===== config.mk =====
export PLATFORM = asap7
export DESIGN_NAME = inst_decode_stage
export DESIGN_NICKNAME = d
export VERILOG_FILES = /design/src/rtl/inst_decode_stage.sv
export SDC_FILE = /design/constraint.sdc
export NUM_CORES = 1
export LEC_CHECK = 0
export BUFFER_PORTS_ARGS = -buffer_cell BUFx2_ASAP7_75t_R
export CORE_ASPECT_RATIO = 1.4
export CORE_UTILIZATION = 45
export CORNER = WC
export DETAILED_ROUTE_END_ITERATION = 16
export PLACE_DENSITY = 0.81
export SETUP_SLACK_MARGIN = 5.0
export SLEW_MARGIN = 20
export SYNTH_ARGS = -nofsm -noshare
export SYNTH_HDL_FRONTEND = slang
export SYNTH_SLANG_ARGS = --single-unit

===== constraint.sdc =====
# times in ps, capacitances in fF
create_clock -name clk -period 500 [get_ports clk]
set_clock_uncertainty 5 [all_clocks]
set_input_delay 100 -clock clk [delete_from_list [all_inputs] [get_ports clk]]
set_output_delay 100 -clock clk [all_outputs]
set_load 1 [all_outputs]

===== src/rtl/inst_decode_stage.sv =====
// Registered instruction-decode stage between fetch and register read.
// Splits the instruction word into its fields and adds sign/zero-extended
// immediates and a jump target. Valid/ready handshake on both sides. SKID=1
// uses a two-entry buffer so in_ready comes straight from a flop; SKID=0 is a
// single entry with a combinational in_ready. A saturating counter reports
// downstream stall cycles.
module inst_decode_stage #(
    parameter int XLEN  = 32,
    parameter int PC_W  = 32,
    parameter int SKID  = 1,
    parameter int CNT_W = 16
) (
    input  logic             clk,
    input  logic             rstn,
    input  logic             flush,
    input  logic             in_valid,
    output logic             in_ready,
    input  logic [31:0]      in_inst,
    input  logic [PC_W-1:0]  in_pc,
    output logic             out_valid,
    input  logic             out_ready,
    output logic [PC_W-1:0]  out_pc,
    output logic [5:0]       out_opecode,
    output logic [4:0]       out_rd,
    output logic [4:0]       out_rs,
    output logic [4:0]       out_rt,
    output logic [4:0]       out_shamt,
    output logic [5:0]       out_funct,
    output logic [XLEN-1:0]  out_immd_sext,
    output logic [XLEN-1:0]  out_immd_zext,
    output logic [PC_W-1:0]  out_jtarget,
    output logic [CNT_W-1:0] stall_cnt
);

    typedef struct packed {
        logic [PC_W-1:0] pc;
        logic [5:0]      opecode;
        logic [4:0]      rd;
        logic [4:0]      rs;
        logic [4:0]      rt;
        logic [4:0]      shamt;
        logic [5:0]      funct;
        logic [XLEN-1:0] sext;
        logic [XLEN-1:0] zext;
        logic [PC_W-1:0] jtarget;
    } dec_t;

    dec_t            dec_in;
    dec_t            main_q;
    logic [PC_W-1:0] jtarget;
    logic            in_fire;
    logic            out_fire;

    assign in_fire  = in_valid && in_ready;
    assign out_fire = out_valid && out_ready;

    // Only the bits above 28 of pc+4 reach the jump target, so build them as
    // pc[hi] plus a carry out of the 26-bit word index; wraps modulo 2^PC_W.
    generate
        if (PC_W > 28) begin : g_jt_hi
            logic carry;
            assign carry   = &in_pc[27:2];
            assign jtarget = {in_pc[PC_W-1:28] + (PC_W-28)'(carry), in_inst[25:0], 2'b00};
        end else begin : g_jt_lo
            assign jtarget = {in_inst[25:0], 2'b00};
        end
    endgenerate

    // Field split and immediate extension of the incoming word
    always_comb begin
        dec_in         = '0;
        dec_in.pc      = in_pc;
        dec_in.opecode = in_inst[31:26];
        dec_in.rd      = in_inst[25:21];
        dec_in.rs      = in_inst[20:16];
        dec_in.rt      = in_inst[15:11];
        dec_in.shamt   = in_inst[10:6];
        dec_in.funct   = in_inst[5:0];
        dec_in.sext    = XLEN'($signed(in_inst[15:0]));
        dec_in.zext    = XLEN'(in_inst[15:0]);
        dec_in.jtarget = jtarget;
    end

    generate
        if (SKID != 0) begin : g_skid
            typedef enum logic [1:0] {EMPTY, FULL1, FULL2} st_t;
            st_t  state, state_nxt;
            dec_t skid_q;

            // State register
            always_ff @(posedge clk or negedge rstn) begin
                if (!rstn) state <= EMPTY;
                else       state <= state_nxt;
            end

            // Next state; flush beats any transfer in the same cycle
            always_comb begin
                state_nxt = state;
                if (flush) begin
                    state_nxt = EMPTY;
                end else begin
                    case (state)
                        EMPTY: if (in_fire) state_nxt = FULL1;
                        FULL1: begin
                            if (in_fire && !out_fire)      state_nxt = FULL2;
                            else if (!in_fire && out_fire) state_nxt = EMPTY;
                        end
                        FULL2: if (out_fire) state_nxt = FULL1;
                        default: state_nxt = EMPTY;
                    endcase
                end
            end

            // Handshake outputs decoded from the registered state only
            always_comb begin
                in_ready  = (state != FULL2);
                out_valid = (state != EMPTY);
            end

            // Main entry feeds the outputs; skid catches the word that
            // arrives while main is stalled
            always_ff @(posedge clk or negedge rstn) begin
                if (!rstn) begin
                    main_q <= '0;
                    skid_q <= '0;
                end else if (!flush) begin
                    case (state)
                        EMPTY: if (in_fire) main_q <= dec_in;
                        FULL1: begin
                            if (in_fire && out_fire) main_q <= dec_in;
                            else if (in_fire)        skid_q <= dec_in;
                        end
                        FULL2: if (out_fire) main_q <= skid_q;
                        default: ;
                    endcase
                end
            end
        end else begin : g_single
            logic vld_q;

            // Single-entry occupancy; a fire on both sides keeps it full
            always_ff @(posedge clk or negedge rstn) begin
                if (!rstn)         vld_q <= 1'b0;
                else if (flush)    vld_q <= 1'b0;
                else if (in_fire)  vld_q <= 1'b1;
                else if (out_fire) vld_q <= 1'b0;
            end

            // Accept whenever the entry is empty or draining this cycle
            always_comb begin
                out_valid = vld_q;
                in_ready  = !vld_q || out_ready;
            end

            // Entry payload
            always_ff @(posedge clk or negedge rstn) begin
                if (!rstn)                  main_q <= '0;
                else if (!flush && in_fire) main_q <= dec_in;
            end
        end
    endgenerate

    // Saturating count of cycles the consumer holds us off
    always_ff @(posedge clk or negedge rstn) begin
        if (!rstn)
            stall_cnt <= '0;
        else if (out_valid && !out_ready && !(&stall_cnt))
            stall_cnt <= stall_cnt + 1'b1;
    end

    assign out_pc        = main_q.pc;
    assign out_opecode   = main_q.opecode;
    assign out_rd        = main_q.rd;
    assign out_rs        = main_q.rs;
    assign out_rt        = main_q.rt;
    assign out_shamt     = main_q.shamt;
    assign out_funct     = main_q.funct;
    assign out_immd_sext = main_q.sext;
    assign out_immd_zext = main_q.zext;
    assign out_jtarget   = main_q.jtarget;

endmodule


==> impl_metrics.toml, run 1 <==
[status]
status = "finished clean"

[clock_network]
cts_root_buffer = "BUFx4"
cts_num_sinks = 154
cts_max_level = 4
insertion_delay_ps = 125
clk_path_buf_depth = 2
tritoncts = "built"
cts_buffers = 17
path_clk_slew_ps = 22

[sta]
hold_viol = 0
maxSlewViolCount = 0
fin_setup_tns_ps = 0
relSlewSlack_pct = 43.6
setup_viol = 0
tightest_slew_ps = 180
rsz0062_at_grt = "no"
fmax_mhz = 2110
finalCriticalPeriod_ps = 473
min_period_over_period_pct = 94.7

[placement]
placement.io_buffers = 228
placed_area_sq_um = 135
gp_congestion = 0.568
dpl.hpwl_mm = 1.75

[pwr]
p_seq_share_pct = 43.3
p_comb_share_pct = 28.6
p_switching_uw = 286
p_sw_share_pct = 29.5
peakVddDrop_mv = 2.80
p_total_uw = 969
cellLeakagePower_nw = 1290
p_per_area_nw_per_um2 = 6670
p_clk_share_pct = 28.1
p_int_uw = 681

[floorplanning]
rows = 69
pin_count = 247
die_w_microns = 15.5
die_area_sq_um = 325
initial_utilization_pct = 46.0
chipHeight_microns = 20.9
core-area_sq_um = 250

[routing]
drc_errors = 0
drt_iter0_markers = 307
first_pass_iters = 4
vias = 8244
wl_m2_microns = 837
wl_m4_microns = 213
final_antenna_net_count = 0
viasPerCell = 6.31
dr_wl_m3_mm = 1.21
routed_wl_mm = 2.41
wire_per_inst_microns = 1.84

[finish]
nets = 1227
n_antenna_cell = 0
mostFrequentLayoutCell = "BUFx2"
area_growth_pct = 26.0
fin_area_sq_um = 145
final_cell_mix = "BUFx2 (293), DFFASRHQNx1 (154), TIEHIx1 (154), INVx1 (89), NAND2x1 (72)"
drive_above_1_share_pct = 37.6

[worst_setup_path]
crit_type = "reg2out"
rr_worst_depth = 6
worstPathRequired_ps = 395
regToRegSetupSlack_ps = 39
r2r_start = "g_skid.state[0]$_DFFE_PN0P_"
crit_path_start_kind = "flop"
cp-end-kind = "output pin"
worstPathArrival_ps = 368
r2r_end = "g_skid.skid_q[138]$_DFFE_PN0P_"
crit_fanout = 14

[flow_run]
cap_violations = 0

[hold_path]
min_from = "in_pc[17]"
hold_class = "in2reg"
hold-path-endpoint = "g_skid.skid_q[145]$_DFFE_PN0P_"
min_path_cells = 2

[yosys]
synth_cell_types = 31
syn-cell-area_sq_um = 115
yosysWarnings = 1
ys_seq_elements = 154
synthCells = 800
synth_seq_area_share_pct = 50.7
synth_area_per_cell_sq_um = 0.144

[global_route]
grt_max_degree = 59
grt_pass1_vias = 7490
grt.overflow.total = 0
grt.total_usage_pct = 8.88
grt_pass1_wl_mm = 3.74
[how the worst max path moves through the flow]
stage | start | slack, ps | end | cells after the start
2_1_floorplan | stall_cnt[0]$_DFFE_PN0P_ | 47 | stall_cnt[14]$_DFFE_PN0P_ | 5
4_1_cts | out_immd_sext[30]$_DFFE_PN0P_ | 6 | out_immd_sext[25] | 2
3_5_place_dp | in_pc[23] | 43 | out_jtarget[31]$_DFFE_PN0P_ | 6
3_3_place_gp | in_pc[23] | 48 | out_jtarget[31]$_DFFE_PN0P_ | 6
5_1_grt | g_skid.state[1]$_DFFE_PN0P_ | 8 | in_ready | 4
6_report | g_skid.state[1]$_DFFE_PN0P_ | 27 | in_ready | 4
[power by group through the flow]
stage	registers, mW	logic [mW]	clock network [mW]
after floorplan	0.420	0.195	0
after global placement	0.424	0.268	0
after detailed placement	0.425	0.272	0
after CTS	0.420	0.274	0.276
after global routing	0.425	0.294	0.285
final	0.420	0.277	0.272
[through the flow]
stage / utilization [%] / hold slack [ps] / std cells / setup WS [ps]
4_1_cts: 56.4 / 0.0204 / 1257 / 6.30
3_5_place_dp: 54.1 / 78.8 / 1220 / 43.1
3_3_place_gp: 54.1 / 78.7 / 1220 / 47.9
6_report: 57.9 / 7.94 / 1307 / 26.5
2_1_floorplan: - / 66.8 / 970 / 46.7
5_1_grt: 57.9 / 0.229 / 1307 / 7.76
[sequential cells by signal, summed over array words and instances, names as in the netlist]
name           flops
out_rs             4
out_funct          5
g_skid.skid_q     68
out_immd_sext      3
stall_cnt         16
out_rd             4
out_shamt          4
out_pc            32
out_rt             4
out_jtarget        6
out_opecode        6
g_skid.state       2
[cell type report]
| cell class | count | area [sq um] |
|---|---|---|
| fillers | 1320 | 105 |
| flip-flops and latches | 154 | 58.4 |
| tie cells | 172 | 7.52 |
| repair buffers | 306 | 23.1 |
| multi-input cells | 416 | 42.6 |
| inverters | 91 | 4.05 |
| well taps | 138 | 4.02 |
| clock buffers | 27 | 5.19 |
| clock inverters | 3 | 0.233 |
[what timing repair did]
action	CTS	global route
hold buffers	5	50
setup endpoints to repair	1	21
hold endpoints to repair	57	52
setup buffers	2	0
gates resized for setup	0	3
[cell usage after synthesis]
master       number  area share (%)
DFFASRHQNx1     154              51
BUFx2           131             8.3
INVx1            91             3.5
NAND2x1          72             5.5
AOI21x1          70             7.1
NOR2x1           69             5.2
AO21x1           67             5.1
OA211x2          64             6.5
XNOR2x2          10             1.4
AND2x2            9            0.68
AND4x1            8            0.71
OR3x1             7            0.53
AND3x1            6            0.46
OA21x2            6            0.53
OR4x2             6            0.61
BUFx3             4            0.30
AOI221x1          3            0.53
OAI21x1           3            0.30
OR5x2             3            0.34
AND5x1            2            0.20
BUFx6f            2            0.25
OR4x1             2            0.18
OR5x1             2            0.20
XNOR2x1           2            0.30
AO22x1            1            0.11
NOR3x1            1            0.14
OA31x2            1            0.19
OR2x2             1           0.076
OR2x4             1            0.10
TIEHIx1           1           0.038
TIELOx1           1           0.038
[worst max-delay path: stages (launching register included)]
cell         delay, ps
DFFASRHQNx1         98
INVx1               34
AND2x4              45
INVx5               26
BUFx2               38
[cell families after synthesis]
group / synth area share (%)
AO/OA/AOI/OAI: 20.3
buffers and inverters: 12.3
AND/OR/NAND/NOR: 14.9
flip-flops: 50.7
other: 0.0759
XOR/XNOR: 1.70
[metal layers]
layer | global-route usage [%] | part of all wire, % | up-vias
M1 | - | - | 3075
M2 | 18.7 | 35 | 4511
M3 | 17.7 | 50 | 509
M4 | 3.13 | 8.8 | 149
M5 | 4.32 | 6.2 | 0
M6 | 0 | 0 | 0
M7 | 0 | 0 | -
Power figures use the tool's default switching activity.
==> run 2, diff against run 1 <==
--- a/constraint.sdc
+++ b/constraint.sdc
@@ -4,3 +4,3 @@
 set_input_delay 100 -clock clk [delete_from_list [all_inputs] [get_ports clk]]
 set_output_delay 100 -clock clk [all_outputs]
-set_load 1 [all_outputs]
+set_load 5 [all_outputs]
==> impl_metrics.toml, run 2 (synthesis gave the netlist of run 1 again) <==
[global_route]
grt_pass1_wl_mm = 3.81
grt_pass1_vias = 7636
grt.total_usage_pct = 9.02
grt_max_degree = 73
grt.overflow.total = 0

[routing]
vias = 8416
viasPerCell = 6.44
wl_m2_microns = 823
first_pass_iters = 4
wire_per_inst_microns = 1.88
dr_wl_m3_mm = 1.25
routed.top_layer = "M5"
routed_wl_mm = 2.45
drc_errors = 0
final_antenna_net_count = 0
drt_iter0_markers = 230
wl_m4_microns = 225

[status]
status = "finished clean"

[finish]
largest_reg_flops = 68
fin_area_sq_um = 145
n_antenna_cell = 0
nets = 1228
mostFrequentLayoutCell = "BUFx2"
drive_above_1_share_pct = 37.6
top_register = "g_skid.skid_q"
fill_cells = 1252
multi_input_area_sq_um = 42.6
finalNonFillerCells = 1307
fin_util_pct = 57.9
final_cell_mix = "BUFx2 (291), DFFASRHQNx1 (154), TIEHIx1 (154), INVx1 (88), NAND2x1 (72)"
register_area_sq_um = 58.4
area_growth_pct = 25.8

[clock_network]
insertion_delay_ps = 124
cts_buffers = 17
cts_root_buffer = "BUFx4"
path_clk_slew_ps = 22
cts_max_level = 4
clk_path_buf_depth = 2
cts_num_sinks = 154
tritoncts = "built"

[pwr]
p_per_area_nw_per_um2 = 7300
p_total_mw = 1.06
peakVddDrop_mv = 2.32
cellLeakagePower_nw = 1290

[sta]
fin_setup_tns_ps = 0
relSlewSlack_pct = 30.8
rsz0062_at_grt = "no"
holdWs_ps = 5.49
tightest_slew_ps = 221
layout_setup_ws_ps = 21.2
finalCriticalPeriod_ps = 479
maxSlewViolCount = 0
min_period_over_period_pct = 95.8
hold_viol = 0
setup_viol = 0
fmax_mhz = 2090

[placement]
post-place-ws_ps = 35.5
placement.io_buffers = 228
dpl.hpwl_mm = 1.80
gp_congestion = 0.566
placed_area_sq_um = 136
dp_cells = 1224

[floorplanning]
die_w_microns = 15.5
die_area_sq_um = 325
chipHeight_microns = 20.9
initial_utilization_pct = 46.0
core-area_sq_um = 250
rows = 69
pin_count = 247

[worst_setup_path]
worstPathArrival_ps = 562
crit_type = "reg2reg"
crit_fanout = 18
path_cells = "BUFx2 > NAND2x1 > OA21x2 > OAI21x1 > BUFx3 > OA211x2 > AOI21x1"
crit_path_start_kind = "flop"
slowest_stage = "DFFASRHQNx1"
worstPathRequired_ps = 583
critPathMaxStageDelay_ps = 101
cp-end-kind = "flop"

[flow_run]
cap_violations = 0

[hold_path]
hold_class = "in2async"
-- run 2: final cells by class --
class	instances	share of cell area (%)
Sequential cell	154	40.3
Multi-Input combinational cell	416	29.4
Timing Repair Buffer	307	16.1
Tie cell	172	5.19
Clock buffer	24	3.13
Inverter	91	2.82
Tap cell	138	2.78
Clock inverter	5	0.262
-- run 2: power breakdown --
part           switching [mW]  total, mW  leakage (nW)  internal (mW)
Clock                   0.104      0.253          98.3          0.149
Combinational           0.233      0.385           796          0.151
Sequential             0.0553      0.420           393          0.365
-- run 2: routing by layer --
layer	global-route usage (%)	vias to the layer above
M3	18.3	568
M5	4.07	0
M7	0	-
M4	2.83	155
M2	19.2	4618
M6	0	0
M1	-	3075
-- run 2: timing repair --
item / in CTS / in global routing
gates resized for setup: 4 / 2
setup buffers: 2 / 0
hold buffers: 8 / 44
setup endpoints to repair: 21 / 1
hold endpoints to repair: 69 / 44
-- run 2: final timing paths --
kind / end / depth (start not counted) / from / slack [ps]
worst max-delay path: out_pc[12]$_DFFE_PN0P_ / 7 / g_skid.state[1]$_DFFE_PN0P_ / 21
worst min-delay path: stall_cnt[2]$_DFFE_PN0P_ / 2 / rstn / 5
worst max register to register: out_pc[12]$_DFFE_PN0P_ / 7 / g_skid.state[1]$_DFFE_PN0P_ / 21
worst min register to register: out_rt[1]$_DFFE_PN0P_ / 1 / out_rt[1]$_DFFE_PN0P_ / 78
max in group asynchronous: g_skid.skid_q[102]$_DFFE_PN0P_ / 3 / rstn / 320
min in group clk: g_skid.skid_q[149]$_DFFE_PN0P_ / 2 / in_pc[21] / 8
-- run 2: worst max-delay path: cells and delay by family, from the launching register on --
family | cells | cell delay [ps]
AOI/OAI and AO/OA | 4 | 179
buffers and inverters | 2 | 114
DFF | 1 | 101
and+or+nand+nor | 1 | 35
==> run 3, diff against run 2 <==
BUFFER_PORTS_ARGS = not set   (was -buffer_cell BUFx2_ASAP7_75t_R)
DONT_BUFFER_PORTS = 1   (was not set)
PLACE_DENSITY = 0.72   (was 0.81)
==> impl_metrics.toml, run 3 (synthesis gave the netlist of run 1 again) <==
[finish]
fill_cells = 1267
largest_reg_flops = 68
area_growth_pct = 21.1
n_antenna_cell = 0
top_register = "g_skid.skid_q"
final_cell_mix = "BUFx2 (186), DFFASRHQNx1 (154), TIEHIx1 (154), INVx1 (87), NAND2x1 (72)"
drive_above_1_share_pct = 32.1
mostFrequentLayoutCell = "BUFx2"
nets = 1128

[pwr]
p_clk_share_pct = 26.0
peakVddDrop_mv = 2.14
p_switching_uw = 388
p_per_area_nw_per_um2 = 7500
cellLeakagePower_nw = 1250
p_comb_share_pct = 33.9
p_sw_share_pct = 37.0
p_int_uw = 658
p_seq_share_pct = 40.1

[sta]
hold_viol = 0
min_period_over_period_pct = 98.1
tightest_slew_ps = 213
finalCriticalPeriod_ps = 490
setup_viol = 0
relSlewSlack_pct = 33.4
fmax_mhz = 2040
maxSlewViolCount = 0
fin_setup_tns_ps = 0
holdWs_ps = 6.80
rsz0062_at_grt = "yes"

[floorplanning]
chipHeight_microns = 20.9
die_w_microns = 15.5
die_area_sq_um = 325
initial_utilization_pct = 46.0
rows = 69
core-area_sq_um = 250
pin_count = 247

[routing]
drc_errors = 0
vias = 8061
dr_wl_m3_mm = 1.27
wl_m2_microns = 798
wire_per_inst_microns = 2.03
routed_wl_mm = 2.46
viasPerCell = 6.66
wl_m4_microns = 256
final_antenna_net_count = 0
routed.top_layer = "M5"
drt_iter0_markers = 219
first_pass_iters = 4

[clock_network]
cts_num_sinks = 154
cts_buffers = 17
clk_path_buf_depth = 2
tritoncts = "built"
path_clk_slew_ps = 23
insertion_delay_ps = 124
cts_root_buffer = "BUFx4"
cts_max_level = 4

[worst_setup_path]
cp-end-kind = "flop"
crit_path_start_kind = "flop"
worstPathRequired_ps = 608
crit_type = "reg2reg"
worstPathArrival_ps = 598
crit_fanout = 47

[global_route]
grt.overflow.total = 0
grt_max_degree = 155
grt.total_usage_pct = 9.00
grt_pass1_vias = 7366
grt_pass1_wl_mm = 3.74

[placement]
dpl.hpwl_mm = 1.59
gp_congestion = 0.555
placement.io_buffers = 0

[status]
status = "finished clean"

[hold_path]
hold_class = "in2reg"

[flow_run]
cap_violations = 0
run 3: repair_timing:
item / 4_1_cts / 5_1_grt
hold endpoints to repair: 254 / 81
setup buffers: 1 / 0
setup endpoints to repair: 1 / 8
cloned: 1 / 0
hold buffers: 115 / 46
run 3: worst paths after layout:
kind,from,to,slack (ps),cells past startpoint
setup / recovery,g_skid.state[0]$_DFFE_PN0P_,g_skid.skid_q[151]$_DFFE_PN0P_,10,7
hold / removal,in_inst[31],out_opecode[5]$_DFFE_PN0P_,7,3
setup reg to reg,g_skid.state[0]$_DFFE_PN0P_,g_skid.skid_q[151]$_DFFE_PN0P_,10,7
hold reg to reg,out_pc[18]$_DFFE_PN0P_,out_pc[18]$_DFFE_PN0P_,78,1
max in group asynchronous,rstn,stall_cnt[4]$_DFFE_PN0P_,361,3
min in group asynchronous,rstn,out_opecode[2]$_DFFE_PN0P_,24,3
run 3: through the flow:
step / setup WS, ps / cell area, sq um / power, mW / utilization, % / instances
after global routing: 4.61 / 140 / 1.08 / 55.7 / 1210
after global placement: 55.3 / 121 / 0.726 / 48.3 / 1013
after floorplan: 46.7 / 123 / 0.721 / - / 970
final: 9.50 / 140 / 1.05 / 55.7 / 1210
after CTS: 11.6 / 135 / 1.04 / 54.0 / 1162
after detailed placement: 52.5 / 121 / 0.730 / 48.3 / 1013
run 3: final cells by class:
cell class / instances / area (sq um) / share of cell area [%]
Clock inverter: 6 / 0.554 / 0.397
Multi-Input combinational cell: 416 / 42.6 / 30.6
Inverter: 91 / 4.13 / 2.96
Timing Repair Buffer: 206 / 17.3 / 12.4
Sequential cell: 154 / 58.4 / 41.8
Clock buffer: 26 / 4.91 / 3.52
Timing Repair inverter: 1 / 0.0875 / 0.0627
Tap cell: 138 / 4.02 / 2.88
Tie cell: 172 / 7.52 / 5.39
run 3: power by group through the flow:
stage               Sequential (mW)  Clock, mW  Combinational, mW
floorplan                     0.420          0              0.301
global placement              0.423          0              0.302
detailed placement            0.425          0              0.305
CTS                           0.420      0.276              0.347
global route                  0.424      0.285              0.369
finish                        0.420      0.272              0.354
run 3: critical path, cell delays in order (launching register included):
cell and delay, ps:
DFFASRHQNx1 99, BUFx2 50, INVx1 22, AND5x1 83, BUFx8 74, NOR2x1 38
AO21x1 39, BUFx2 30
run 3: routing by layer:
| metal | vias to the layer above | GRT usage [%] |
|---|---|---|
| M1 | 2878 | - |
| M2 | 4456 | 17.8 |
| M3 | 535 | 19.2 |
| M4 | 192 | 3.53 |
| M5 | 0 | 3.43 |
| M6 | 0 | 0 |
| M7 | - | 0 |
